`src/rtl/rca_pipe_nb_if.sv`:
```
// rtl/rca_pipe_nb_if.sv - operand/result handshake bundle for rca_pipe_nb
//
// Purpose: groups the operand input channel and the result output channel of
// the pipelined adder/subtractor.
// Ports (signals):
//   x, y       operands A and B (WIDTH bits)
//   c_in       carry-in, add mode only
//   sub        0 = x+y+c_in, 1 = x-y
//   in_valid   operands valid           in_ready   adder accepts operands
//   sum        result (WIDTH bits)      c_out      carry-out of MSB
//   ovf        signed overflow          out_valid  result valid
//   out_ready  consumer accepts result
// Modports: master = producer/consumer side, slave = adder side.
interface rca_pipe_nb_if #(
  parameter int WIDTH = 16
);
  logic [WIDTH-1:0] x;
  logic [WIDTH-1:0] y;
  logic             c_in;
  logic             sub;
  logic             in_valid;
  logic             in_ready;
  logic [WIDTH-1:0] sum;
  logic             c_out;
  logic             ovf;
  logic             out_valid;
  logic             out_ready;

  modport master (
    output x, y, c_in, sub, in_valid, out_ready,
    input  in_ready, sum, c_out, ovf, out_valid
  );

  modport slave (
    input  x, y, c_in, sub, in_valid, out_ready,
    output in_ready, sum, c_out, ovf, out_valid
  );
endinterface

```
`src/rtl/rca_pipe_nb.sv`:
```
// rtl/rca_pipe_nb.sv - pipelined ripple-carry adder/subtractor with valid/ready handshakes
//
// Purpose: splits WIDTH-bit operands into STAGES slices of WIDTH/STAGES bits.
// Stage k ripples slice k with the carry registered by stage k-1, so one
// result leaves per cycle with a latency of STAGES cycles.
// Ports:
//   clk    rising-edge clock
//   rst_n  asynchronous active-low reset
//   bus    rca_pipe_nb_if.slave (operands in, result out, valid/ready both ways)
// Configuration: define RCA_PIPE_OVF_EN to build the signed-overflow output;
// otherwise bus.ovf is tied to 0.
module rca_pipe_nb #(
  parameter int WIDTH  = 16,
  parameter int STAGES = 4
) (
  input logic          clk,
  input logic          rst_n,
  rca_pipe_nb_if.slave bus
);
  localparam int SW   = WIDTH / STAGES;
  localparam int LAST = STAGES - 1;

  // One global stall: the whole pipe freezes while a result waits for the consumer.
  logic adv;
  assign adv          = !(bus.out_valid && !bus.out_ready);
  assign bus.in_ready = rst_n && adv;

  for (genvar k = 0; k < STAGES; k++) begin : stg
    // Operand bits not yet consumed on entry to this stage; slice k sits at the bottom.
    localparam int AW = WIDTH - k * SW;

    logic [AW-1:0]         a_in;
    logic [AW-1:0]         b_in;
    logic                  ci;
    logic                  v_in;
    logic [SW:0]           res;
    logic [(k+1)*SW-1:0]   s_nxt;
    logic [(k+1)*SW-1:0]   s_q;
    logic                  c_q;
    logic                  v_q;

    if (k == 0) begin : src
      // Subtraction is x + ~y + 1; the +1 enters as the stage-0 carry.
      assign a_in  = bus.x;
      assign b_in  = bus.sub ? ~bus.y : bus.y;
      assign ci    = bus.sub | bus.c_in;
      assign v_in  = bus.in_valid;
      assign s_nxt = res[SW-1:0];
    end else begin : src
      assign a_in  = stg[k-1].fwd.a_q;
      assign b_in  = stg[k-1].fwd.b_q;
      assign ci    = stg[k-1].c_q;
      assign v_in  = stg[k-1].v_q;
      // Finished slices accumulate below the newest one, so the last stage holds the aligned sum.
      assign s_nxt = {res[SW-1:0], stg[k-1].s_q};
    end

    assign res = {1'b0, a_in[SW-1:0]} + {1'b0, b_in[SW-1:0]} + {{SW{1'b0}}, ci};

    always_ff @(posedge clk or negedge rst_n) begin
      if (!rst_n) begin
        v_q <= 1'b0;
        c_q <= 1'b0;
        s_q <= '0;
      end else if (adv) begin
        v_q <= v_in;
        c_q <= res[SW];
        s_q <= s_nxt;
      end
    end

    // Only the slices later stages still need are carried forward.
    if (k < LAST) begin : fwd
      logic [AW-SW-1:0] a_q;
      logic [AW-SW-1:0] b_q;

      always_ff @(posedge clk or negedge rst_n) begin
        if (!rst_n) begin
          a_q <= '0;
          b_q <= '0;
        end else if (adv) begin
          a_q <= a_in[AW-1:SW];
          b_q <= b_in[AW-1:SW];
        end
      end
    end
  end

  assign bus.sum       = stg[LAST].s_q;
  assign bus.c_out     = stg[LAST].c_q;
  assign bus.out_valid = stg[LAST].v_q;

`ifdef RCA_PIPE_OVF_EN
  // Carry into the MSB is recovered as a ^ b ^ sum at that bit.
  logic ovf_q;

  always_ff @(posedge clk or negedge rst_n) begin
    if (!rst_n) begin
      ovf_q <= 1'b0;
    end else if (adv) begin
      ovf_q <= stg[LAST].a_in[SW-1] ^ stg[LAST].b_in[SW-1] ^
               stg[LAST].res[SW-1]  ^ stg[LAST].res[SW];
    end
  end

  assign bus.ovf = ovf_q;
`else
  assign bus.ovf = 1'b0;
`endif
endmodule

```
`src/flat_wrapper.sv`:
```
// flat-port wrapper written by rule: the top's interface ports become plain ports
module rca_pipe_nb_flat 
#(
  parameter int WIDTH  = 16,
  parameter int STAGES = 4
)
  (clk, rst_n, bus_x, bus_y, bus_c_in, bus_sub, bus_in_valid, bus_out_ready, bus_in_ready, bus_sum, bus_c_out, bus_ovf, bus_out_valid);
  rca_pipe_nb_if #(.WIDTH(WIDTH)) bus_i ();
  input logic clk;
  input logic rst_n;
  input wire logic [$bits(bus_i.x)-1:0] bus_x;
  input wire logic [$bits(bus_i.y)-1:0] bus_y;
  input wire logic [$bits(bus_i.c_in)-1:0] bus_c_in;
  input wire logic [$bits(bus_i.sub)-1:0] bus_sub;
  input wire logic [$bits(bus_i.in_valid)-1:0] bus_in_valid;
  input wire logic [$bits(bus_i.out_ready)-1:0] bus_out_ready;
  output wire logic [$bits(bus_i.in_ready)-1:0] bus_in_ready;
  output wire logic [$bits(bus_i.sum)-1:0] bus_sum;
  output wire logic [$bits(bus_i.c_out)-1:0] bus_c_out;
  output wire logic [$bits(bus_i.ovf)-1:0] bus_ovf;
  output wire logic [$bits(bus_i.out_valid)-1:0] bus_out_valid;
  assign bus_i.x = bus_x;
  assign bus_i.y = bus_y;
  assign bus_i.c_in = bus_c_in;
  assign bus_i.sub = bus_sub;
  assign bus_i.in_valid = bus_in_valid;
  assign bus_i.out_ready = bus_out_ready;
  assign bus_in_ready = bus_i.in_ready;
  assign bus_sum = bus_i.sum;
  assign bus_c_out = bus_i.c_out;
  assign bus_ovf = bus_i.ovf;
  assign bus_out_valid = bus_i.out_valid;
  rca_pipe_nb #(.WIDTH(WIDTH), .STAGES(STAGES)) u_core (.clk(clk), .rst_n(rst_n), .bus(bus_i));
endmodule
```
`config.mk`:
```
export PLATFORM = ihp-sg13g2
export DESIGN_NAME = rca_pipe_nb_flat
export DESIGN_NICKNAME = d
export VERILOG_FILES = /design/src/rtl/rca_pipe_nb_if.sv /design/src/rtl/rca_pipe_nb.sv /design/src/flat_wrapper.sv
export SDC_FILE = /design/constraint.sdc
export NUM_CORES = 1
export LEC_CHECK = 0
export ABC_CLOCK_PERIOD_IN_PS = 1000
export BUFFER_PORTS_ARGS = -buffer_cell sg13g2_buf_2
export CORE_ASPECT_RATIO = 0.9
export CORE_UTILIZATION = 58
export CTS_CLUSTER_DIAMETER = 50
export CTS_CLUSTER_SIZE = 6
export DETAILED_ROUTE_END_ITERATION = 12
export PLACE_DENSITY = 0.82
export SLEW_MARGIN = 20
export SYNTH_ARGS = -nofsm -noshare
export SYNTH_HDL_FRONTEND = slang
export SYNTH_SLANG_ARGS = --single-unit
```
`constraint.sdc`:
```
create_clock -name clk -period 1 [get_ports clk]
set_input_delay 0.1 -clock clk [delete_from_list [all_inputs] [get_ports clk]]
set_output_delay 0.1 -clock clk [all_outputs]
set_load 0.02 [all_outputs]
```
==> results of run 1 <==
## area by class of cell
class | count | area (µm²) | area share
sequential | 96 | 4710 | 0.4724
clock buffer | 17 | 391.9 | 0.03931
tie | 1 | 7.258 | 0.0007279
timing repair buffer | 145 | 1613 | 0.1618
inverter | 12 | 67.13 | 0.006733
multi-input combinational | 263 | 3181 | 0.3190
## synthesized netlist by cell type, drive strengths merged
| library cell | n |
|---|---|
| a22oi | 5 |
| or3 | 2 |
| and3 | 1 |
| inv | 12 |
| nand3 | 6 |
| nand2b | 9 |
| a221oi | 3 |
| nor2 | 14 |
| a21o | 3 |
| xor2 | 10 |
| dfrbpq | 96 |
| nor2b | 6 |
| o21ai | 40 |
| nand2 | 37 |
| buf | 29 |
| tielo | 1 |
| nand4 | 6 |
| nor3 | 7 |
| and2 | 5 |
| xnor2 | 34 |
| mux2 | 61 |
| a21oi | 13 |
| or4 | 1 |
## repair_timing
| item | 4_1_cts | 5_1_grt |
|---|---|---|
| endpoints found under the setup margin | 2 | 48 |
| pin swaps | 0 | 14 |
| hold endpoints to repair | 26 | 1 |
| setup buffers | 3 | 3 |
| hold buffers | 26 | 2 |
| resized for setup | 2 | 20 |
## state kept, by name, indices dropped and copies added, names as in the netlist
register              flops
u_core.stg.s_q           24
u_core.bus.out_valid      1
u_core.stg.c_q            3
u_core.stg.v_q            3
u_core.bus.sum           16
u_core.stg.fwd.a_q       24
u_core.bus.c_out          1
u_core.stg.fwd.b_q       24
## cell families after synthesis
logic type | Yosys count
AOI/OAI and AO/OA | 64
xor gates and xnor gates | 44
buffers and inverters | 41
DFF | 96
muxes | 61
other | 1
and+or+nand+nor | 94
## layer usage
layer   vias to the layer above  part of all wire  global-route usage
Metal1                     1710                 -                   -
Metal2                     1463              0.57              0.2081
Metal3                       60              0.40              0.1107
Metal4                        0             0.024                   0
Metal5                        -                 0                   0
## path summary, 6_finish.rpt
path	from	to	cells past startpoint
min	rst_n	u_core.stg[1].fwd.b_q[2]	2
max reg2reg	u_core.stg[0].c_q	u_core.stg[1].s_q[7]	5
max in group asynchronous	rst_n	u_core.stg[1].fwd.a_q[2]	2
min reg2reg	u_core.stg[0].fwd.b_q[7]	u_core.stg[0].fwd.b_q[7]	2
min in group clk	bus_c_in	u_core.stg[0].s_q[0]	5
max	u_core.stg[0].c_q	u_core.stg[1].s_q[7]	5
## through the flow
stage | instance area [µm²] | hold slack (ps) | utilization
3_5_place_dp | 8970 | 275.7 | 0.6507
2_1_floorplan | 8314 | 195.6 | -
6_report | 9970 | 88.99 | 0.7232
4_1_cts | 9821 | 9.095 | 0.7124
5_1_grt | 9970 | 61.06 | 0.7232
3_3_place_gp | 8970 | 270.4 | 0.6507
## worst reg2reg max path: stages, from the launching register on
cell      delay, ps
dfrbpq_1        210
o21ai_1         150
nand4_1         150
a22oi_1         170
xnor2_1         130
o21ai_1          90
## power groups by stage
stage	clock [µW]	sequential, µW	combinational [µW]
after global placement	0	8190	3560
after CTS	2110	8240	3800
after detailed placement	0	8270	3690
after global routing	2250	8410	4350
after floorplan	0	8200	2630
final	2080	8260	3950
==> results.rst, run 1 <==
.. list-table::
   :header-rows: 1

   * - Metric
     - Value
   * - Sum Neg Setup Slack
     - -17.13 ps
   * - Starting DRC count in detailed routing
     - 190
   * - Row count
     - 29
   * - Synth unique cells
     - 30
   * - Total Power
     - 14290 µW
   * - Most numerous cell on the critical path
     - o21ai_1
   * - Cell with the largest stage delay on the worst path
     - dfrbpq_1
   * - I/O pin cnt
     - 58
   * - Time the final worst path needs with I/O delays and setup
     - 1017 ps
   * - Setup skew after layout
     - 4.727 ps
   * - Worst-path clk slew
     - 30 ps
   * - Synthesized Nets
     - 439
   * - Wire length on Metal2
     - 7.653 mm
   * - Worst path cell trace
     - o21ai_1 > nand4_1 > a22oi_1 > xnor2_1 > o21ai_1
   * - Violated checks
     - max-fanout violations, negative setup slack
   * - Total Routing Usage GR
     - 0.07661
   * - Aggregate routed wire length
     - 13.36 mm
   * - Sw frac
     - 0.2372
   * - Total of buffers placed on input and output ports
     - 56
   * - Antenna violations before repair
     - 0
   * - Sequential cell area fraction in the yosys report
     - 0.5657
   * - Reg-to-reg slack, setup
     - -20 ps
   * - Vias
     - 3233
   * - Delay-heaviest family, CP
     - compound AO/OA/AOI/OAI gates
   * - Post-detailed-placement half-perimeter wirelength
     - 9.635 mm
   * - Proportion of power drawn by flip-flops and latches
     - 0.578
   * - Leakage dissipation
     - 0.3221 µW
   * - Fmax achieved
     - 983.2 MHz
   * - Result of the run
     - finished with violations
   * - Period utilisation layout
     - 1.017
   * - Peak per-stage delay on the critical path
     - 210 ps
   * - Maximum vdd ir drop
     - 22.55 mV
   * - Number of pins with negative max-slew slack in the final report
     - 0
   * - Dominant cell type by area after synthesis
     - dfrbpq_1
   * - Vias in the first global route
     - 3353
   * - WS Path Type
     - reg2reg
   * - Final hold viol count
     - 0
   * - DR WL/cell
     - 25.02 µm
   * - CP required
     - 1200 ps
   * - Count of nets left with antenna violations after detail routing
     - 0
   * - Number of warning messages in the yosys log
     - 1
   * - Dominant combinational cell family by area after synthesis
     - multiplexers
   * - Instance count after placement with tap cells included
     - 484
   * - CTS tree
     - built
   * - Number of nets in the layout
     - 574
   * - Filler cells
     - 568
   * - Initial standard-cell utilization of the core
     - 0.6031
   * - Power density over cell area
     - 1433 nW/µm²
   * - Largest net degree at the start of global routing
     - 17
   * - Number of synthesized register bits
     - 96
   * - Nature of the critical path startpoint
     - register
   * - Most used cells in the layout excluding fill and tap cells
     - dfrbpq_1, buf_2, mux2_1
   * - Amount of wire on Metal3 after detailed routing
     - 5.383 mm
   * - Data arrival, critical path
     - 1220 ps
   * - Slew @ Worst Pin
     - 229.5 ps
   * - Max-fanout violation count
     - 1
   * - Cell count after synthesis
     - 401
   * - Top area cells in the synthesized netlist
     - dfrbpq_1, mux2_1, xnor2_1, o21ai_1, nand2_1
   * - Sinks on the clock net
     - 96
   * - Mux share of post-synthesis cell area
     - 0.1331
   * - Worst-case setup slack after placement
     - 7.283 ps
   * - Detailed-routed wire length on Metal4
     - 325 µm
   * - Power spent charging and discharging nets
     - 3389 µW
   * - Max transition margin
     - 0.9085
   * - Netlist Area Pre-Place
     - 8314 µm²
   * - Unrepaired setup endpoints after global routing
     - true
   * - Area delta synth->final
     - 19.93%
   * - Share of cells above drive strength 1
     - 0.2116
   * - Number of well-tap cells placed
     - 0
   * - Largest fanout of any net on the critical path
     - 3
   * - Number of buffers and inverters on the critical path
     - 0
   * - Routability cong.
     - 0.4830
   * - Hold crit path type
     - in2async
   * - Post-detailed-route via-to-cell ratio
     - 6.054
   * - Post-synthesis average cell area
     - 20.73 µm²
   * - Die width
     - 161.2 µm
   * - Post-synth top area share
     - 0.5657
   * - Clock share of power
     - 0.145
   * - Portion of total power attributed to combinational logic
     - 0.277
   * - Area share of and/or/nand/nor cells after synthesis
     - 0.09625
   * - Max-cap viol count
     - 0
   * - Worst setup margin
     - -17.13 ps
   * - Clock insertion delay at the later pin of the skew report
     - 330 ps
   * - Setup violations, final
     - 1
   * - Remaining global-route overflow
     - 0
   * - Number of optimization iterations in the first detailed-route pass
     - 4
   * - Most common cell after layout, fill and taps aside
     - dfrbpq_1
   * - Final standard cell count with taps included and fillers excluded
     - 534
   * - Antenna cells
     - 0
   * - Synthesized-area fraction occupied by ao, oa, aoi and oai cells
     - 0.07418
   * - Post-synthesis share of cell area spent on xor and xnor gates
     - 0.07682
   * - Max Root-Sink Buffers
     - 2
   * - CTS Buf Count
     - 17
   * - Cell at the root of the clock tree
     - buf_4
   * - Placeable core region
     - 13790 µm²
   * - Die height
     - 148.6 µm
   * - Power Internal
     - 10900 µW
   * - First-pass GRT wire length
     - 21.26 mm
   * - Number of levels in the clock H-tree
     - 4
   * - Die Footprint
     - 23950 µm²
   * - Capturing element type of the critical path
     - register
   * - Drc violations
     - 0
(Power assumes the default switching activity.)
==> run 2: changes to the inputs <==
SKIP_CTS_REPAIR_TIMING = 1   (was unset)
==> results.rst, run 2 (synthesized netlist as in run 1, its figures left out) <==
.. list-table::
   :header-rows: 1

   * - Metric
     - Value
   * - CTS Buf Count
     - 17 (unchanged)
   * - WS Path Type
     - reg2out
   * - Setup violations, final
     - 11 (+10)
   * - Initial standard-cell utilization of the core
     - 0.6031 (unchanged)
   * - Max transition margin
     - 0.9033 (-0.005209)
   * - Setup skew after layout
     - 5.705 ps (+0.9779 ps)
   * - Row count
     - 29 (unchanged)
   * - CTS tree
     - built
   * - Number of nets in the layout
     - 579 (+0.87%)
   * - Die Footprint
     - 23950 µm² (unchanged)
   * - CP required
     - 900 ps (-300 ps)
   * - Antenna violations before repair
     - 0 (unchanged)
   * - Hold crit path type
     - in2async
   * - Max-fanout violation count
     - 1 (unchanged)
   * - Leading registers by flop count
     - u_core.stg.fwd.a_q: 24 flops, u_core.stg.fwd.b_q: 24 flops, u_core.stg.s_q: 24 flops
   * - Final core utilization
     - 0.7245 (+0.001316)
   * - Count of nets left with antenna violations after detail routing
     - 0 (unchanged)
   * - Remaining global-route overflow
     - 0 (unchanged)
   * - Number of levels in the clock H-tree
     - 4 (unchanged)
   * - Worst-path clk slew
     - 40 ps (about the same)
   * - Slew @ Worst Pin
     - 242.6 ps (+13.06 ps)
   * - Result of the run
     - finished with violations
   * - Violated checks
     - max-fanout violations, negative setup slack
   * - Post-detailed-route via-to-cell ratio
     - 6.019 (-0.59%)
   * - Tightest hold margin
     - 87.97 ps (-1.019 ps)
   * - Post-detailed-placement half-perimeter wirelength
     - 9.635 mm (unchanged)
   * - Antenna cells
     - 0 (unchanged)
   * - Die height
     - 148.6 µm (unchanged)
   * - Vias
     - 3244 (+0.34%)
   * - First-pass GRT wire length
     - 20.23 mm (-4.8%)
   * - Share of cells above drive strength 1
     - 0.2096 (-0.001963)
   * - Vias in the first global route
     - 3212 (-4.2%)
   * - Aggregate routed wire length
     - 13.41 mm (+0.33%)
   * - Sinks on the clock net
     - 96 (unchanged)
   * - Area delta synth->final
     - 20.14%
   * - Most numerous cell on the critical path
     - buf_8
   * - Cell at the root of the clock tree
     - buf_4
   * - Nature of the critical path startpoint
     - register
   * - Capturing element type of the critical path
     - output port
   * - Die width
     - 161.2 µm (unchanged)
   * - Worst setup margin
     - -52.67 ps (-35.55 ps)
   * - Worst path cell trace
     - buf_2 > nand2b_1 > buf_8 > and2_1 > buf_8
   * - Routability cong.
     - 0.4830 (unchanged)
   * - Number of well-tap cells placed
     - 0 (unchanged)
   * - Filler cells
     - 565 (-0.53%)
   * - Starting DRC count in detailed routing
     - 154 (-19%)
   * - Data arrival, critical path
     - 950 ps (-270 ps)
   * - Final hold viol count
     - 0 (unchanged)
   * - Max Root-Sink Buffers
     - 2 (unchanged)
   * - Total Routing Usage GR
     - 0.07291 (-0.003699)
   * - I/O pin cnt
     - 58 (unchanged)
   * - Cell with the largest stage delay on the worst path
     - dfrbpq_1
   * - Unrepaired setup endpoints after global routing
     - true
   * - Most used cells in the layout excluding fill and tap cells
     - dfrbpq_1, buf_2, mux2_1
   * - Most common cell after layout, fill and taps aside
     - dfrbpq_1
   * - Final standard cell count with taps included and fillers excluded
     - 539 (+0.94%)
   * - Max-cap viol count
     - 0 (unchanged)
   * - Maximum vdd ir drop
     - 20.79 mV (-7.8%)
   * - Peak per-stage delay on the critical path
     - 180 ps (-30 ps)
   * - Number of pins with negative max-slew slack in the final report
     - 0 (unchanged)
   * - Sum Neg Setup Slack
     - -221.5 ps (-204.4 ps)
   * - Time the final worst path needs with I/O delays and setup
     - 1053 ps (+35.55 ps)
   * - Placeable core region
     - 13790 µm² (unchanged)
   * - Fmax achieved
     - 950.0 MHz (-3.4%)
   * - DR WL/cell
     - 24.87 µm (-0.60%)
   * - Period utilisation layout
     - 1.053 (+0.03555)
   * - Power density over cell area
     - 1432 nW/µm² (about the same)
   * - Instance count after placement with tap cells included
     - 484 (unchanged)
   * - Number of optimization iterations in the first detailed-route pass
     - 5 (+1)
   * - Largest net degree at the start of global routing
     - 17 (unchanged)
   * - Largest fanout of any net on the critical path
     - 4 (+1)
   * - Drc violations
     - 0 (unchanged)
   * - Leakage dissipation
     - 0.3204 µW (-0.55%)
   * - Total of buffers placed on input and output ports
     - 56 (unchanged)
   * - Clock insertion delay at the later pin of the skew report
     - 330 ps (about the same)
run 2: cell types whose count changed in the layout (fill, tap and decap cells not counted):
| cell | change |
|---|---|
| buf_2 | +1 |
| dfrbpq_2 | -1 |
| buf_1 | +4 |
| dfrbpq_1 | +1 |
| buf_4 | +2 |
| buf_8 | -2 |
run 2: final cells by class:
type	count	area [µm²]	share of cell area
clock buffer	17	391.9	0.03924
inverter	12	67.13	0.006721
multi-input combinational	263	3181	0.3184
sequential	96	4708	0.4714
tie	1	7.258	0.0007266
timing repair buffer	150	1633	0.1635
run 2: per-layer routing:
metal / up-vias / track usage / wire (µm)
Metal5: - / 0 / 0
Metal4: 0 / 0 / 338
Metal3: 57 / 0.1075 / 5267
Metal2: 1463 / 0.1952 / 7802
Metal1: 1724 / - / -
run 2: report_power, final:
group / internal [µW] / switching [µW] / total [µW]
logic: 2190 / 1770 / 3960
clock network: 1210 / 883 / 2090
registers: 7500 / 748 / 8250
total: 10900 / 3400 / 14300
run 2: critical path: cells and delay by family, from the launching register on:
kind	cells	cell delay (ps)
buffers and inverters	3	260
AND/OR/NAND/NOR	2	180
flip-flops	1	180
run 2: final timing paths:
path / start / end / slack, ps / cells past startpoint
min in group clk: bus_c_in / u_core.stg[0].s_q[0] / 110 / 5
max in group asynchronous: rst_n / u_core.stg[1].fwd.a_q[2] / 570 / 2
max reg2reg: u_core.bus.out_valid / u_core.stg[1].c_q / -20 / 7
min reg2reg: u_core.stg[0].fwd.b_q[7] / u_core.stg[0].fwd.b_q[7] / 280 / 2
max: u_core.bus.out_valid / bus_in_ready / -50 / 5
min: rst_n / u_core.bus.sum[7] / 90 / 2
run 2: stage by stage:
step | power (µW) | worst slack, ps | cell area (µm²)
after detailed placement | 11960 | 7.283 | 8970
final | 14300 | -52.67 | 9988
after global routing | 15030 | -117.4 | 9988
after floorplan | 10820 | 72.33 | 8314
after global placement | 11750 | 23.55 | 8970
after CTS | 14060 | -71.39 | 9362
